### config.mk
export PLATFORM = asap7
export DESIGN_NAME = nand_page_sequencer
export DESIGN_NICKNAME = d
export VERILOG_FILES = /design/src/rtl/nand_seq_pkg.sv /design/src/rtl/nand_cmd_issuer.sv /design/src/rtl/nand_page_sequencer.sv
export SDC_FILE = /design/constraint.sdc
export NUM_CORES = 1
export LEC_CHECK = 0
export BUFFER_PORTS_ARGS = -buffer_cell BUFx3_ASAP7_75t_R
export CORE_MARGIN = 1.2
export CORE_UTILIZATION = 25
export CORNER = TC
export DETAILED_ROUTE_END_ITERATION = 10
export PLACE_DENSITY_LB_ADDON = 0.15
export SYNTH_ARGS = -nofsm -noshare
export SYNTH_HDL_FRONTEND = slang
export SYNTH_HIERARCHICAL = 1
export SYNTH_MINIMUM_KEEP_SIZE = 0
export SYNTH_SLANG_ARGS = --single-unit
### constraint.sdc
# times in ps, capacitances in fF
create_clock -name clk -period 480 [get_ports clk]
set_input_delay 24 -clock clk [delete_from_list [all_inputs] [get_ports clk]]
set_output_delay 24 -clock clk [all_outputs]
set_load 0.5 [all_outputs]
### src/rtl/nand_seq_pkg.sv
// Shared definitions for the NAND page sequencer: nand_master command codes,
// the sequencer state enum and the primitive request record.
package nand_seq_pkg;

  localparam logic [5:0] M_RESET               = 6'h01;
  localparam logic [5:0] M_NAND_RESET          = 6'h04;
  localparam logic [5:0] M_NAND_READ_ID        = 6'h06;
  localparam logic [5:0] M_NAND_READ           = 6'h09;
  localparam logic [5:0] MI_GET_STATUS         = 6'h0D;
  localparam logic [5:0] MI_CHIP_ENABLE        = 6'h0E;
  localparam logic [5:0] MI_RESET_INDEX        = 6'h12;
  localparam logic [5:0] MI_GET_ID_BYTE        = 6'h13;
  localparam logic [5:0] MI_GET_DATA_PAGE_BYTE = 6'h15;

  typedef enum logic [2:0] {
    S_IDLE, S_ISSUE, S_GUARD, S_WAITB, S_CAPT, S_STREAM, S_DONE
  } seq_state_e;

  typedef struct packed {
    logic [5:0] cmd;
    logic [7:0] data;
  } nm_req_t;

endpackage

### src/rtl/nand_cmd_issuer.sv
// One nand_master primitive: wait not-busy, one-cycle activate, two guard
// cycles, wait not-busy; a 16-bit busy-wait timer aborts a stuck controller.
module nand_cmd_issuer
  import nand_seq_pkg::*;
#(
  parameter int TIMEOUT_CYCLES = 65535
) (
  input  logic       clk,
  input  logic       rst,
  input  logic       start,
  input  nm_req_t    req,
  output logic       done,
  output logic       timeout,
  output logic [5:0] nm_cmd,
  output logic [7:0] nm_data,
  output logic       nm_activate,
  input  logic       nm_busy
);

  localparam logic [15:0] TMR_LAST = 16'(TIMEOUT_CYCLES - 1);

  seq_state_e  state, state_nx;
  nm_req_t     req_q;
  logic [15:0] tmr;
  logic        guard_last;
  logic        waiting, expired;

  assign waiting = (state == S_ISSUE || state == S_WAITB) && nm_busy;
  assign expired = waiting && (tmr == TMR_LAST);
  assign nm_cmd  = req_q.cmd;
  assign nm_data = req_q.data;

  always_ff @(posedge clk or posedge rst)
    if (rst) state <= S_IDLE;
    else     state <= state_nx;

  // activate is gated by nm_busy combinationally so it can never overlap busy
  always_comb begin
    state_nx    = state;
    nm_activate = 1'b0;
    done        = 1'b0;
    timeout     = 1'b0;
    case (state)
      S_IDLE:  if (start) state_nx = S_ISSUE;
      S_ISSUE: if (expired) begin
                 timeout  = 1'b1;
                 state_nx = S_IDLE;
               end else if (!nm_busy) begin
                 nm_activate = 1'b1;
                 state_nx    = S_GUARD;
               end
      S_GUARD: if (guard_last) state_nx = S_WAITB;
      S_WAITB: if (expired) begin
                 timeout  = 1'b1;
                 state_nx = S_IDLE;
               end else if (!nm_busy) begin
                 done     = 1'b1;
                 state_nx = S_IDLE;
               end
      default: state_nx = S_IDLE;
    endcase
  end

  always_ff @(posedge clk or posedge rst)
    if (rst) begin
      req_q      <= '0;
      tmr        <= '0;
      guard_last <= 1'b0;
    end else begin
      if (state == S_IDLE && start) begin
        req_q <= req;
        tmr   <= '0;
      end
      if (nm_activate) begin
        tmr        <= '0;
        guard_last <= 1'b0;
      end else if (state == S_GUARD) begin
        guard_last <= 1'b1;
      end else if (waiting && !expired) begin
        tmr <= tmr + 16'd1;
      end
    end

endmodule

### src/rtl/nand_page_sequencer.sv
// INIT / READ command sequencer in front of nand_master. Optional status
// check after the page load is enabled with NAND_SEQ_STATUS_CHECK_EN.
module nand_page_sequencer
  import nand_seq_pkg::*;
#(
  parameter int          PAGE_BYTES     = 528,
  parameter int          ID_BYTES       = 5,
  parameter logic [7:0]  CE_SEL         = 8'h00,
  parameter int          TIMEOUT_CYCLES = 65535
) (
  input  logic                  clk,
  input  logic                  reset,
  input  logic                  op_req,
  input  logic                  op_sel,
  output logic                  op_busy,
  output logic                  op_done,
  output logic                  op_err,
  output logic [8*ID_BYTES-1:0] id_bytes,
  output logic [7:0]            m_data,
  output logic                  m_valid,
  input  logic                  m_ready,
  output logic [5:0]            nm_cmd,
  output logic [7:0]            nm_data,
  output logic                  nm_activate,
  input  logic                  nm_busy,
  input  logic [7:0]            nm_dout
);

  localparam int CW = $clog2(PAGE_BYTES + 1);
  localparam logic [2:0] INIT_LOOP = 3'd4;
`ifdef NAND_SEQ_STATUS_CHECK_EN
  localparam logic [2:0] READ_LOOP = 3'd4;
`else
  localparam logic [2:0] READ_LOOP = 3'd3;
`endif

  seq_state_e    state, state_nx;
  logic          is_read, err_q;
  logic [2:0]    step;
  logic [CW-1:0] cnt;
  logic          in_loop, at_status, last_id, last_byte;
  logic          iss_start, iss_done, iss_timeout;
  nm_req_t       req;

  // step parks at the loop index; cnt then counts ID or page bytes
  assign in_loop   = step == (is_read ? READ_LOOP : INIT_LOOP);
  assign last_id   = cnt == CW'(ID_BYTES - 1);
  assign last_byte = cnt == CW'(PAGE_BYTES - 1);
`ifdef NAND_SEQ_STATUS_CHECK_EN
  assign at_status = is_read && step == 3'd2;
`else
  assign at_status = 1'b0;
`endif

  assign op_busy = state != S_IDLE;
  assign op_done = state == S_DONE;
  assign op_err  = op_done && err_q;

  always_comb begin
    req = '0;
    if (!is_read)
      case (step)
        3'd0:    req.cmd = M_RESET;
        3'd1:    begin req.cmd = MI_CHIP_ENABLE; req.data = CE_SEL; end
        3'd2:    req.cmd = M_NAND_RESET;
        3'd3:    req.cmd = M_NAND_READ_ID;
        default: req.cmd = MI_GET_ID_BYTE;
      endcase
    else
      case (step)
        3'd0:    req.cmd = MI_RESET_INDEX;
        3'd1:    req.cmd = M_NAND_READ;
`ifdef NAND_SEQ_STATUS_CHECK_EN
        3'd2:    req.cmd = MI_GET_STATUS;
        3'd3:    req.cmd = MI_RESET_INDEX;
`else
        3'd2:    req.cmd = MI_RESET_INDEX;
`endif
        default: req.cmd = MI_GET_DATA_PAGE_BYTE;
      endcase
  end

  always_ff @(posedge clk or posedge reset)
    if (reset) state <= S_IDLE;
    else       state <= state_nx;

  always_comb begin
    state_nx  = state;
    iss_start = 1'b0;
    case (state)
      S_IDLE:   if (op_req) state_nx = S_ISSUE;
      S_ISSUE:  begin iss_start = 1'b1; state_nx = S_WAITB; end
      S_WAITB:  if (iss_timeout)   state_nx = S_DONE;
                else if (iss_done) state_nx = (in_loop || at_status) ? S_CAPT : S_ISSUE;
      S_CAPT:   if (at_status)     state_nx = nm_dout[0] ? S_DONE : S_ISSUE;
                else if (is_read)  state_nx = S_STREAM;
                else               state_nx = last_id ? S_DONE : S_ISSUE;
      S_STREAM: if (m_ready) state_nx = last_byte ? S_DONE : S_ISSUE;
      S_DONE:   state_nx = S_IDLE;
      default:  state_nx = S_IDLE;
    endcase
  end

  always_ff @(posedge clk or posedge reset)
    if (reset) begin
      is_read  <= 1'b0;
      err_q    <= 1'b0;
      step     <= '0;
      cnt      <= '0;
      id_bytes <= '0;
      m_data   <= '0;
      m_valid  <= 1'b0;
    end else begin
      case (state)
        S_IDLE:   if (op_req) begin
                    is_read <= op_sel;
                    err_q   <= 1'b0;
                    step    <= '0;
                    cnt     <= '0;
                  end
        S_WAITB:  if (iss_timeout) err_q <= 1'b1;
                  else if (iss_done && !in_loop && !at_status) step <= step + 3'd1;
        S_CAPT:   if (at_status) begin
                    err_q <= nm_dout[0];
                    step  <= step + 3'd1;
                  end else if (is_read) begin
                    m_data  <= nm_dout;
                    m_valid <= 1'b1;
                  end else begin
                    id_bytes[{cnt[2:0], 3'b000} +: 8] <= nm_dout;
                    cnt <= last_id ? '0 : cnt + CW'(1);
                  end
        S_STREAM: if (m_ready) begin
                    m_valid <= 1'b0;
                    cnt     <= last_byte ? '0 : cnt + CW'(1);
                  end
        default:  ;
      endcase
    end

  nand_cmd_issuer #(.TIMEOUT_CYCLES(TIMEOUT_CYCLES)) u_issuer (
    .clk         (clk),
    .rst         (reset),
    .start       (iss_start),
    .req         (req),
    .done        (iss_done),
    .timeout     (iss_timeout),
    .nm_cmd      (nm_cmd),
    .nm_data     (nm_data),
    .nm_activate (nm_activate),
    .nm_busy     (nm_busy)
  );

endmodule

# --- Word level (Yosys, flattened, before mapping) ---
# Index checks and enable logic that the tools add are counted.
totals:
  wordCells: 124
  mem_bits_rw: 0
  memories: 0
  rom_bits: 0
  latchBits: 0
  register_bits: 93
classes:
  n_bitwise: 1
  add_sub_neg: 4
  multipliers: 0
  n_eq_ne: 27
  n_shift: 2
  n_div: 0
  reduce_logical: 28
  muxes: 50
  n_lt_le_gt_ge: 0
op_table:
  columns: ["op", "count"]
  rows:
  - ["16-bit two-way mux", 4]
  - ["3-bit two-way mux", 18]
  - ["10-bit two-way mux", 5]
  - ["40-bit bitwise mux", 1]
  - ["8-bit by 8-bit variable shift with 40-bit output, first input constant", 1]
  - ["8-bit by 8-bit indexed part select with 40-bit output", 1]
  - ["10-bit case mux with 3 select lines", 1]
  - ["5-bit case mux with 4 select lines", 1]
  - ["16-bit by 1-bit adder with 16-bit output, second input constant", 1]
  - ["16-bit equality test, second input constant", 1]
  - ["3-bit by 2-bit equality test with 1-bit output, second input constant", 5]
  - ["3-bit case mux with 5 select lines", 1]
  - ["2-bit != test, second input constant", 7]
  - ["1-bit two-way mux", 13]
  - ["3-bit case mux with 4 select lines", 1]
  - ["4-bit AND reduction", 3]
  - ["10-bit by 1-bit adder with 10-bit output, second input constant", 1]
  - ["10-bit equality test, second input constant", 1]
  - ["10-bit by 3-bit equality test with 1-bit output, second input constant", 1]
  - ["5-bit case mux with 2 select lines", 1]
  - ["3-bit by 1-bit equality test with 1-bit output, second input constant", 3]
  - ["3-bit equality test, second input constant", 3]
  - ["3-bit zero test", 3]
  - ["3-bit AND reduction", 3]
  - ["17 further kinds", 32]

# --- Depth between registers and ports, before layout ---
# Gate-level depths: netlist of the first run.
logic_depth:
  ltp_word: 10
  ltp_mapped: 9
  mapped_depth_nobuf: 8

# --- Cells and area by module ---
# Netlist of the first run, hierarchy kept.
modules_own_cells:
  columns: ["module", "instances", "cells_per_inst", "area_each_um2"]
  rows:
  - ["nand_page_sequencer", 1, 365, 50.753]
  - ["nand_cmd_issuer", 1, 202, 27.104]

# --- Worst setup path after synthesis of the first run ---
# No wires, ideal clock.
synth_path:
  path_type: "reg2reg"
  start: "register u_issuer.tmr[3]"
  end: "register state[0] (netlist name)"
  setup_ps: 8.4
  slack_ps: 116.5
  arrival_time_ps: 355.1
  period_less_slack_ps: 363.5
  t_required_ps: 471.6
  path_buffers: 0
  stages_incl_launch_ff: 9
  cell_sequence: "DFFASRHQNx1 OR4x1 OR5x1 OR4x1 INVx1 NOR2x1 AO21x1 OR5x1 OA21x2"
synth_lines:
  columns: ["item", "line", "source"]
  rows:
  - ["start: declaration", "nand_cmd_issuer.sv:24", "logic [15:0] tmr;"]
  - ["start signal: assignment", "nand_cmd_issuer.sv:80", "tmr <= tmr + 16'd1;"]

==> results of run 1 <==
flip-flops by register name (all words and copies together) (netlist names):
signal and count:
u_issuer/nm_data 8, m_data 8, u_issuer/tmr 16, u_issuer/nm_cmd 6
u_issuer/guard_last 1, u_issuer/state 2, is_read 1, state 3
m_valid 1, step 3, cnt 10, id_bytes 40
err_q 1
stage by stage:
step | utilization | std cells | hold WS (ps) | power [mW] | instance area, um^2
6_report | 0.312 | 898 | 2.37 | 0.880 | 94.8
5_1_grt | 0.312 | 898 | 0.238 | 0.922 | 94.8
4_1_cts | 0.311 | 895 | 0.956 | 0.889 | 94.6
3_5_place_dp | 0.299 | 855 | 50.8 | 0.750 | 91.1
3_3_place_gp | 0.299 | 855 | 50.2 | 0.748 | 91.1
2_1_floorplan | - | 673 | 31.9 | 0.645 | 82.5
worst paths after layout:
| path | end | slack, ps | startpoint | depth (start not counted) |
|---|---|---|---|---|
| max | state[0] | 87 | u_issuer/tmr[3] | 8 |
| min | u_issuer/nm_cmd[0] | 2 | reset | 4 |
| max reg2reg | state[0] | 87 | u_issuer/tmr[3] | 8 |
| min reg2reg | m_valid | 57 | m_valid | 1 |
| max in group asynchronous | id_bytes[7] | 339 | reset | 4 |
| min in group clk | m_data[6] | 5 | nm_dout[6] | 4 |
layout by cell type (no fill, tap or decap), types with 2 or more instances in the layout:
cell type,netlist,final
NOR2x1,22,22
AO32x1,2,2
AND2x2,13,13
AO22x1,3,3
BUFx2,15,28
OR4x1,16,16
AND4x1,16,16
OR2x2,28,28
OA21x2,64,64
OAI21x1,10,10
BUFx3,13,84
OR5x1,5,5
AOI21x1,5,5
NAND3x1,2,2
TIELOx1,1,9
AND3x2,2,2
INVx1,101,100
OR3x1,19,19
OA211x2,9,9
AND3x1,20,20
NOR3x1,2,2
XNOR2x2,3,3
DFFASRHQNx1,100,100
TIEHIx1,2,100
NAND2x1,47,47
INVx2,3,4
BUFx4,0,9
AND5x1,2,2
INVx4,0,2
AO21x1,28,28
logic make-up (layout without fill, tap and decap cells):
| family | count (synthesis) | after routing | synth area share |
|---|---|---|---|
| fa+ha+maj | 1 | 1 | 0.00169 |
| buf+inv | 134 | 231 | 0.0914 |
| flops | 100 | 100 | 0.487 |
| other cells | 3 | 109 | 0.00169 |
| xor+xnor | 3 | 3 | 0.00618 |
| compound gates | 127 | 127 | 0.171 |
| simple gates | 199 | 199 | 0.241 |
cell type report:
cell class                 count  area [um^2]  area share
sequential                   100         37.9       0.400
tie                          109         4.77      0.0503
clock inverter                 6        0.787     0.00830
clock buffer                  10        0.991      0.0105
tap                          128         3.73      0.0394
multi-input combinational    330         32.7       0.345
timing repair buffer         111         9.32      0.0983
inverter                     104         4.61      0.0486
routing by layer:
metal	wire length, um	share of wire
M3	854	0.47
M5	43	0.024
M7	0	0
M4	127	0.070
M6	0	0
M2	788	0.43
power breakdown:
| part | switching, mW | leakage (nW) | total (mW) | internal, mW |
|---|---|---|---|---|
| clock | 0.0925 | 1.85 | 0.136 | 0.0434 |
| combinational | 0.183 | 53.0 | 0.396 | 0.213 |
| sequential | 0.0607 | 15.6 | 0.348 | 0.287 |
timing repair:
item	in CTS	in global routing
hold endpoints to repair	88	3
gates resized for setup	0	0
setup endpoints to repair	0	0
hold buffers	24	3
worst reg2reg max path, stage delays in order, from the launching register on:
cell and delay (ps):
DFFASRHQNx1 83, OR4x1 62, OR5x1 65, OR4x1 43, INVx1 25, NOR2x1 19, AO21x1 30, OR5x1 44
OA21x2 19
==> flow_summary.ini, run 1 <==
[global_routing]
grt_max_degree = 52
overflow = 0
grt_usage = 0.0553
grt_pass1_vias = 5243
top_usage_layer = M2
m3_usage = 0.104
grt_pass1_wl_um = 2860
grt_use_m4 = 0.0168
use_m2 = 0.135

[sta]
maxSlewViolCount = 0
tns_ps = 0
fin_skew_ps = 5.15
postLayoutSetupSlackWorst_ps = 87.4
fmax_mhz = 2550
rsz0062_at_grt = no
finalSetupViolCount = 0
worst_pin_slew_ps = 231
finalHoldViolCount = 0
relSlewSlack = 0.277
period_needed_ps = 393
period_share = 0.818

[drt]
ant_nets = 0
drc = 0
first_pass_iters = 4
wl_per_cell_um = 2.02
via_per_inst = 6.28
drt_wl_total_um = 1810
drtIter0Drc = 113
vias = 5635

[synth]
dominantRegCellSynth = DFFASRHQNx1
synthTopCellsByCount = 101 x INVx1, 100 x DFFASRHQNx1, 64 x OA21x2
syn_area_um2 = 77.9
synth.most_common_cell = INVx1
ys_async_sr_fraction = 1.00
syn_inst = 567
yosysUniqueCellTypes = 41
synth.area.top_cells = DFFASRHQNx1 49%, OA21x2 8.4%, INVx1 5.7%
yosys_warnings = 33
synth_top_area_cell = DFFASRHQNx1
yosysTopAreaCellShare = 0.487
ys_seq_area_frac = 0.487
syn_avg_cell_area_um2 = 0.137
ys_seq_elements = 100

[die]
die_y_um = 20.0
floorplan.rows = 64
start_util = 0.256
core_area_um2 = 304
die_w_um = 20.0
die_area_um2 = 402
ios = 81

[worst_setup_path]
cp_cell_sequence = OR4x1, OR5x1, OR4x1, INVx1, NOR2x1, AO21x1, OR5x1, OA21x2
worstSetupPathType = flop to flop
cp_data_arrival_time_ps = 459
critPathLaunchType = flop
cp_top_family = simple AND/OR/NAND/NOR gates
end_kind = flop
cp.buffers_inverters = 1
cp_data_required_time_ps = 546
cp_slowest_cell = DFFASRHQNx1
critPathMaxFanout = 6
slowest_delay_ps = 83

[job]
drv_cap = 0

[cts]
cts_made_buffers = 9
cts_tree = built
cts_root_buffer = BUFx4
cts_num_sinks = 100
clkTransAtPathRegs_ps = 32
insertion_delay_ps = 69
clockBufferDepth = 2
cts_setup_buffers = 0
cts_max_level = 3

[finish]
diodes = 0
fin_nets = 779
final_layout_size_suffix_gt1_frac = 0.335
area_growth_pct = 21.8
n_fill_cell = 1429

[worst_hold_path]
min_path_type = input port to asynchronous set/reset pin

[placed_design]
numPortBuffers = 80
gp_congestion = 0.517
dp_hpwl_um = 1260
dp_worst_setup_slack_ps = 92.5

[power]
ir_drop_v = 0.00196
leakagePower_nw = 70.4
power_density_mw_per_mm2 = 9280

[run_status]
status = finished clean
(Power assumes the default switching activity.)
==> run 2: changes to the inputs <==
--- a/config.mk
+++ b/config.mk
@@ -5,6 +5,7 @@
 export SDC_FILE = /design/constraint.sdc
 export NUM_CORES = 1
 export LEC_CHECK = 0
+export ABC_AREA = 1
 export BUFFER_PORTS_ARGS = -buffer_cell BUFx3_ASAP7_75t_R
 export CORE_MARGIN = 1.2
 export CORE_UTILIZATION = 25
==> constraint.sdc (replaced) <==
# times in ps, capacitances in fF
create_clock -name clk -period 350 [get_ports clk]
set_input_delay 17.5 -clock clk [delete_from_list [all_inputs] [get_ports clk]]
set_output_delay 17.5 -clock clk [all_outputs]
set_load 0.5 [all_outputs]
==> run 2 against run 1 <==
Against the previous run: combinational power increased by 79%; first-iteration DRC count shrank 20%; clock power increased by 42%; sequential share of layout area is 4.4 points lower; worst setup slack got worse by 46 ps; count of clock-buffer cells in the layout shrank 1; flip-flop and latch count unchanged; synthesized area is 12% higher; clock skew fell by 0.27 ps; cell count is 14% higher; register-to-register slack worse by 46 ps; largest power group unchanged; critical endpoint is now step[2].
==> flow_summary.ini, run 2 <==
[global_routing]
overflow = 0
grt_max_degree = 68
grt_pass1_wl_um = 2900
grt_usage = 0.0520
grt_pass1_vias = 5390

[cts]
cts_num_sinks = 100
cts_tree = built
cts_root_buffer = BUFx4
insertion_delay_ps = 69
clockBufferDepth = 2
clkTransAtPathRegs_ps = 34
cts_made_buffers = 9
cts_max_level = 3

[synth]
dominantRegCellSynth = DFFASRHQNx1
ys_async_sr_fraction = 1.00
synthTopCellsByCount = 130 x NOR2x1, 115 x INVx1, 100 x DFFASRHQNx1
yosysTopAreaCellShare = 0.436
synth_top_area_cell = DFFASRHQNx1
ys_seq_elements = 100
syn_inst = 662
yosys_warnings = 33
synth.area.top_cells = DFFASRHQNx1 44%, NOR2x1 13%, AO21x1 6.9%
ys_seq_area_frac = 0.436
syn_area_um2 = 87.0
synth.most_common_cell = NOR2x1
yosysUniqueCellTypes = 33
syn_avg_cell_area_um2 = 0.131

[worst_setup_path]
end_kind = flop
worstSetupPathType = flop to flop
cp_common_cell = NOR2x1
cp_slowest_cell = DFFASRHQNx1
slowest_delay_ps = 81
cp_data_required_time_ps = 402
critPathLaunchType = flop
cp_data_arrival_time_ps = 360
critPathMaxFanout = 4
cp_cell_sequence = NOR2x1, NAND2x1, NOR2x1, NAND2x1, NOR2x1, NOR2x1, AND3x1, OAI21x1, NAND2x1

[sta]
fin_skew_ps = 4.88
fmax_mhz = 3240
maxSlewViolCount = 0
hold_ws_ps = 5.52
tns_ps = 0
relSlewSlack = 0.529
finalSetupViolCount = 0
worst_pin_slew_ps = 151
period_needed_ps = 308
finalHoldViolCount = 0
postLayoutSetupSlackWorst_ps = 41.8
rsz0062_at_grt = no
period_share = 0.880

[finish]
final_cell_mix = 130 x NOR2x1, 114 x INVx1, 100 x DFFASRHQNx1, 100 x TIEHIx1, 92 x BUFx3
final_layout_size_suffix_gt1_frac = 0.235
top_register = id_bytes
largest_register_ffs = 40
area_growth_pct = 22.4
fin_nets = 896
final_util = 0.312
n_fill_cell = 1669
layout_commonest_cell = NOR2x1
finalNonFillerCells = 1022
multi_input_area_um2 = 41.5
top_regs = id_bytes: 40 flops, u_issuer/tmr: 16 flops, cnt: 10 flops
regArea_um2 = 37.9
diodes = 0

[die]
start_util = 0.255
ios = 81
floorplan.rows = 68
die_area_um2 = 443
die_w_um = 21.1
core_area_um2 = 341
die_y_um = 21.1

[drt]
wl_m3_um = 839
wl_per_cell_um = 1.81
via_per_inst = 5.71
drtIter0Drc = 90
drc = 0
drt_wl_total_um = 1850
vias = 5839
first_pass_iters = 3
wl_m2_um = 852
dr_wl_m4_um = 105
ant_nets = 0

[power]
leakagePower_nw = 76.0
ir_drop_v = 0.00257
power_density_mw_per_mm2 = 13200

[worst_hold_path]
min_path_type = input port to flop

[placed_design]
dp_worst_setup_slack_ps = 45.6
dp.cells = 977
dp_hpwl_um = 1340
gp_congestion = 0.536
numPortBuffers = 80

[run_status]
status = finished clean

[job]
drv_cap = 0
[run 2: cell count changes after synthesis, sizes merged, moves of 17 or more]
| cell | before | now |
|---|---|---|
| AO21 | 29 | 74 |
| AOI21 | 5 | 24 |
| NAND2 | 47 | 72 |
| NOR2 | 23 | 143 |
| OA21 | 64 | 4 |
| OAI21 | 10 | 29 |
| OR2 | 28 | 3 |
| OR3 | 19 | 2 |
| OR4 | 17 | 0 |
[run 2: worst max-delay path, delay by kind of cell (launching register included)]
kind / cells / cell delay [ps]
AOI/OAI and AO/OA: 1 / 15
DFF: 1 / 81
and+or+nand+nor: 8 / 194
[run 2: final timing paths]
path / start / to / slack [ps] / cells after the start
setup / recovery: u_issuer/tmr[12] / step[2] / 42 / 9
max in group asynchronous: reset / cnt[0] / 292 / 5
hold reg to reg: err_q / err_q / 57 / 1
setup reg to reg: u_issuer/tmr[12] / step[2] / 42 / 9
min in group asynchronous: reset / id_bytes[32] / 7 / 5
hold / removal: nm_dout[1] / id_bytes[17] / 6 / 4
[run 2: metrics by stage]
stage | total power [mW] | instance area [um^2]
floorplan | 1.06 | 91.6
global placement | 1.23 | 102
detailed placement | 1.23 | 102
CTS | 1.43 | 106
global route | 1.48 | 106
finish | 1.41 | 106
[run 2: cell type report]
| cell class | count | area share |
|---|---|---|
| tap | 136 | 0.0372 |
| clock inverter | 6 | 0.0142 |
| inverter | 118 | 0.0493 |
| clock buffer | 9 | 0.00863 |
| timing repair buffer | 125 | 0.100 |
| tie | 109 | 0.0448 |
| multi-input combinational | 419 | 0.390 |
| sequential | 100 | 0.356 |
[run 2: report_power, final]
| part | internal, mW | total (mW) | switching [mW] | leakage [nW] |
|---|---|---|---|---|
| registers | 0.406 | 0.506 | 0.0993 | 15.4 |
| clock network | 0.0597 | 0.193 | 0.134 | 1.92 |
| logic | 0.339 | 0.710 | 0.372 | 58.7 |
| total | 0.805 | 1.41 | 0.605 | 76.0 |
[run 2: what timing repair did]
item,in CTS,in global routing
hold endpoints to repair,153,0
resized for setup,0,0
hold buffers,30,0
setup buffers,0,0
[run 2: cells by family (layout without fill, tap and decap cells)]
kind of cell,after synthesis,in the layout,synth area share
xor+xnor,14,14,0.0258
flops,100,100,0.436
other cells,3,109,0.00151
compound gates,136,136,0.160
buf+inv,140,258,0.0857
simple gates,269,269,0.291
[run 2: per-layer routing]
layer,global-route usage,part of all wire,vias up
M5,0.0155,0.030,0
M1,-,-,2353
M2,0.129,0.46,3234
M3,0.0974,0.45,199
M6,0,0,0
M7,0,0,-
M4,0.0132,0.057,53
==> run 3: changes to the inputs <==
--- a/config.mk
+++ b/config.mk
@@ -7,8 +7,9 @@
 export LEC_CHECK = 0
 export ABC_AREA = 1
 export BUFFER_PORTS_ARGS = -buffer_cell BUFx3_ASAP7_75t_R
+export CORE_ASPECT_RATIO = 1.5
 export CORE_MARGIN = 1.2
-export CORE_UTILIZATION = 25
+export CORE_UTILIZATION = 35
 export CORNER = TC
 export DETAILED_ROUTE_END_ITERATION = 10
 export PLACE_DENSITY_LB_ADDON = 0.15
==> run 3 against run 2 <==
Against the previous run: combinational power is essentially flat; wire length down 4.6%; total power decreased by 1.1%; critical endpoint is now cnt[9]; global-route usage increased by 1.4 points; first-iteration DRC count is 37% higher; flip-flop and latch count did not move; count of clock-buffer cells in the layout up 4; via count fell by 1.2%; clock skew shrank 0.35 ps; utilization is 13 points higher; critical path type unchanged; largest cell class unchanged; cell count increased by 0.59%.
==> flow_summary.ini, run 3 (synthesized netlist as in run 2, its figures left out) <==
[power]
power_density_mw_per_mm2 = 13200
leakagePower_nw = 76.1
ir_drop_v = 0.00332

[cts]
cts_made_buffers = 9
cts_max_level = 3
cts_tree = built
insertion_delay_ps = 68
cts_resized = 0
clockBufferDepth = 2
cts_num_sinks = 100
cts_root_buffer = BUFx4
clkTransAtPathRegs_ps = 27

[die]
core_area_um2 = 242
start_util = 0.360
die_area_um2 = 331
ios = 81
die_w_um = 15.3
die_y_um = 21.7
floorplan.rows = 70

[drt]
vias = 5771
via_per_inst = 5.61
wl_per_cell_um = 1.72
ant_nets = 0
drc = 0
drt_wl_total_um = 1770
drtIter0Drc = 123
first_pass_iters = 4

[worst_hold_path]
hold_depth = 5
min_path_type = input port to flop
holdPathEnd = err_q
hp-start = op_req

[finish]
largest_register_ffs = 40
layout_commonest_cell = NOR2x1
diodes = 0
top_regs = id_bytes: 40 flops, u_issuer/tmr: 16 flops, cnt: 10 flops
n_fill_cell = 1311
final_cell_mix = 130 x NOR2x1, 114 x INVx1, 100 x DFFASRHQNx1, 100 x TIEHIx1, 92 x BUFx3
multi_input_area_um2 = 41.5
regArea_um2 = 37.9
final_layout_size_suffix_gt1_frac = 0.236
area_growth_pct = 21.7
fin_nets = 899
top_register = id_bytes

[worst_setup_path]
slowest_delay_ps = 82
rr_startpoint = state[2]
cp_data_arrival_time_ps = 370
end_kind = flop
cp_slowest_cell = DFFASRHQNx1
r2r_end = cnt[9]
critPathMaxFanout = 11
ff2ff_setup_slack_ps = 41
critPathLaunchType = flop
cp_top_family = simple AND/OR/NAND/NOR gates
cp_data_required_time_ps = 411
worstSetupPathType = flop to flop
r2r_cells = 8
cp_cell_sequence = NAND2x1, NOR2x2, NAND2x2, NAND2x2, NOR2x2, INVx2, NAND2x1, OAI21x1
cp.buffers_inverters = 1

[sta]
finalSetupViolCount = 0
rsz0062_at_grt = no
hold_ws_ps = 3.22
finalHoldViolCount = 0
fin_skew_ps = 4.53
tns_ps = 0
worst_pin_slew_ps = 153
period_needed_ps = 309
maxSlewViolCount = 0
fmax_mhz = 3230
relSlewSlack = 0.522
postLayoutSetupSlackWorst_ps = 40.5
period_share = 0.884

[placed_design]
gp_congestion = 0.544
dp_hpwl_um = 1330
numPortBuffers = 80
dp_worst_setup_slack_ps = 42.8

[global_routing]
grt_max_degree = 45
overflow = 0
grt_pass1_vias = 5471
grt_pass1_wl_um = 2810
grt_usage = 0.0659

[job]
drv_cap = 0

[run_status]
status = finished clean
## run 3: cell types whose count changed in the layout (fill, tap and decap cells not counted)
cell,change
BUFx10,+2
BUFx2,+6
BUFx6f,-1
CKINVDCx5p33,-2
CKINVDCx6p67,-2
INVx3,-1
## run 3: worst max-delay path by stage
stage	from	to	slack [ps]	cells after the start
global placement	u_issuer/tmr[12]	step[2]	46	9
finish	state[2]	cnt[9]	41	8
CTS	state[2]	cnt[2]	40	8
floorplan	state[1]	u_issuer/tmr[3]	60	8
detailed placement	state[2]	cnt[9]	43	8
global route	state[2]	cnt[6]	27	8
## run 3: cell type report
| class | instances | share of cell area |
|---|---|---|
| clock inverters | 1 | 0.000964 |
| multi-input cells | 419 | 0.392 |
| tie cells | 109 | 0.0450 |
| flip-flops and latches | 100 | 0.358 |
| repair buffers | 128 | 0.103 |
| inverters | 118 | 0.0496 |
| clock buffers | 13 | 0.0127 |
| well taps | 140 | 0.0386 |
## run 3: where the power goes
part	total [mW]	internal, mW	switching [mW]
combinational	0.713	0.339	0.374
sequential	0.502	0.407	0.0949
clock	0.179	0.0688	0.110
## run 3: what timing repair did
action | 4_1_cts | 5_1_grt
setup buffers | 0 | 0
hold buffers | 33 | 0
endpoints found under the setup margin | 0 | 0
hold endpoints to repair | 111 | 0
## run 3: metrics by stage
step / utilization / std cells / cell area (um^2) / power, mW
final: 0.438 / 1028 / 106 / 1.39
after global routing: 0.438 / 1028 / 106 / 1.46
after CTS: 0.438 / 1028 / 106 / 1.41
after detailed placement: 0.422 / 981 / 102 / 1.22
after global placement: 0.422 / 981 / 102 / 1.22
after floorplan: - / 768 / 91.6 / 1.06
## run 3: worst reg2reg max path, stage delays in order, from the launching register on
cell and delay (ps):
DFFASRHQNx1 82, NAND2x1 40, NOR2x2 28, NAND2x2 20, NAND2x2 20, NOR2x2 37
INVx2 39, NAND2x1 26, OAI21x1 13
## run 3: per-layer routing
metal	vias to the layer above	GRT usage	wire length, um
M1	2358	-	-
M2	3212	0.136	685
M3	160	0.148	954
M4	39	0.0154	87
M5	2	0.0174	40
M6	0	0	0
M7	-	0	0
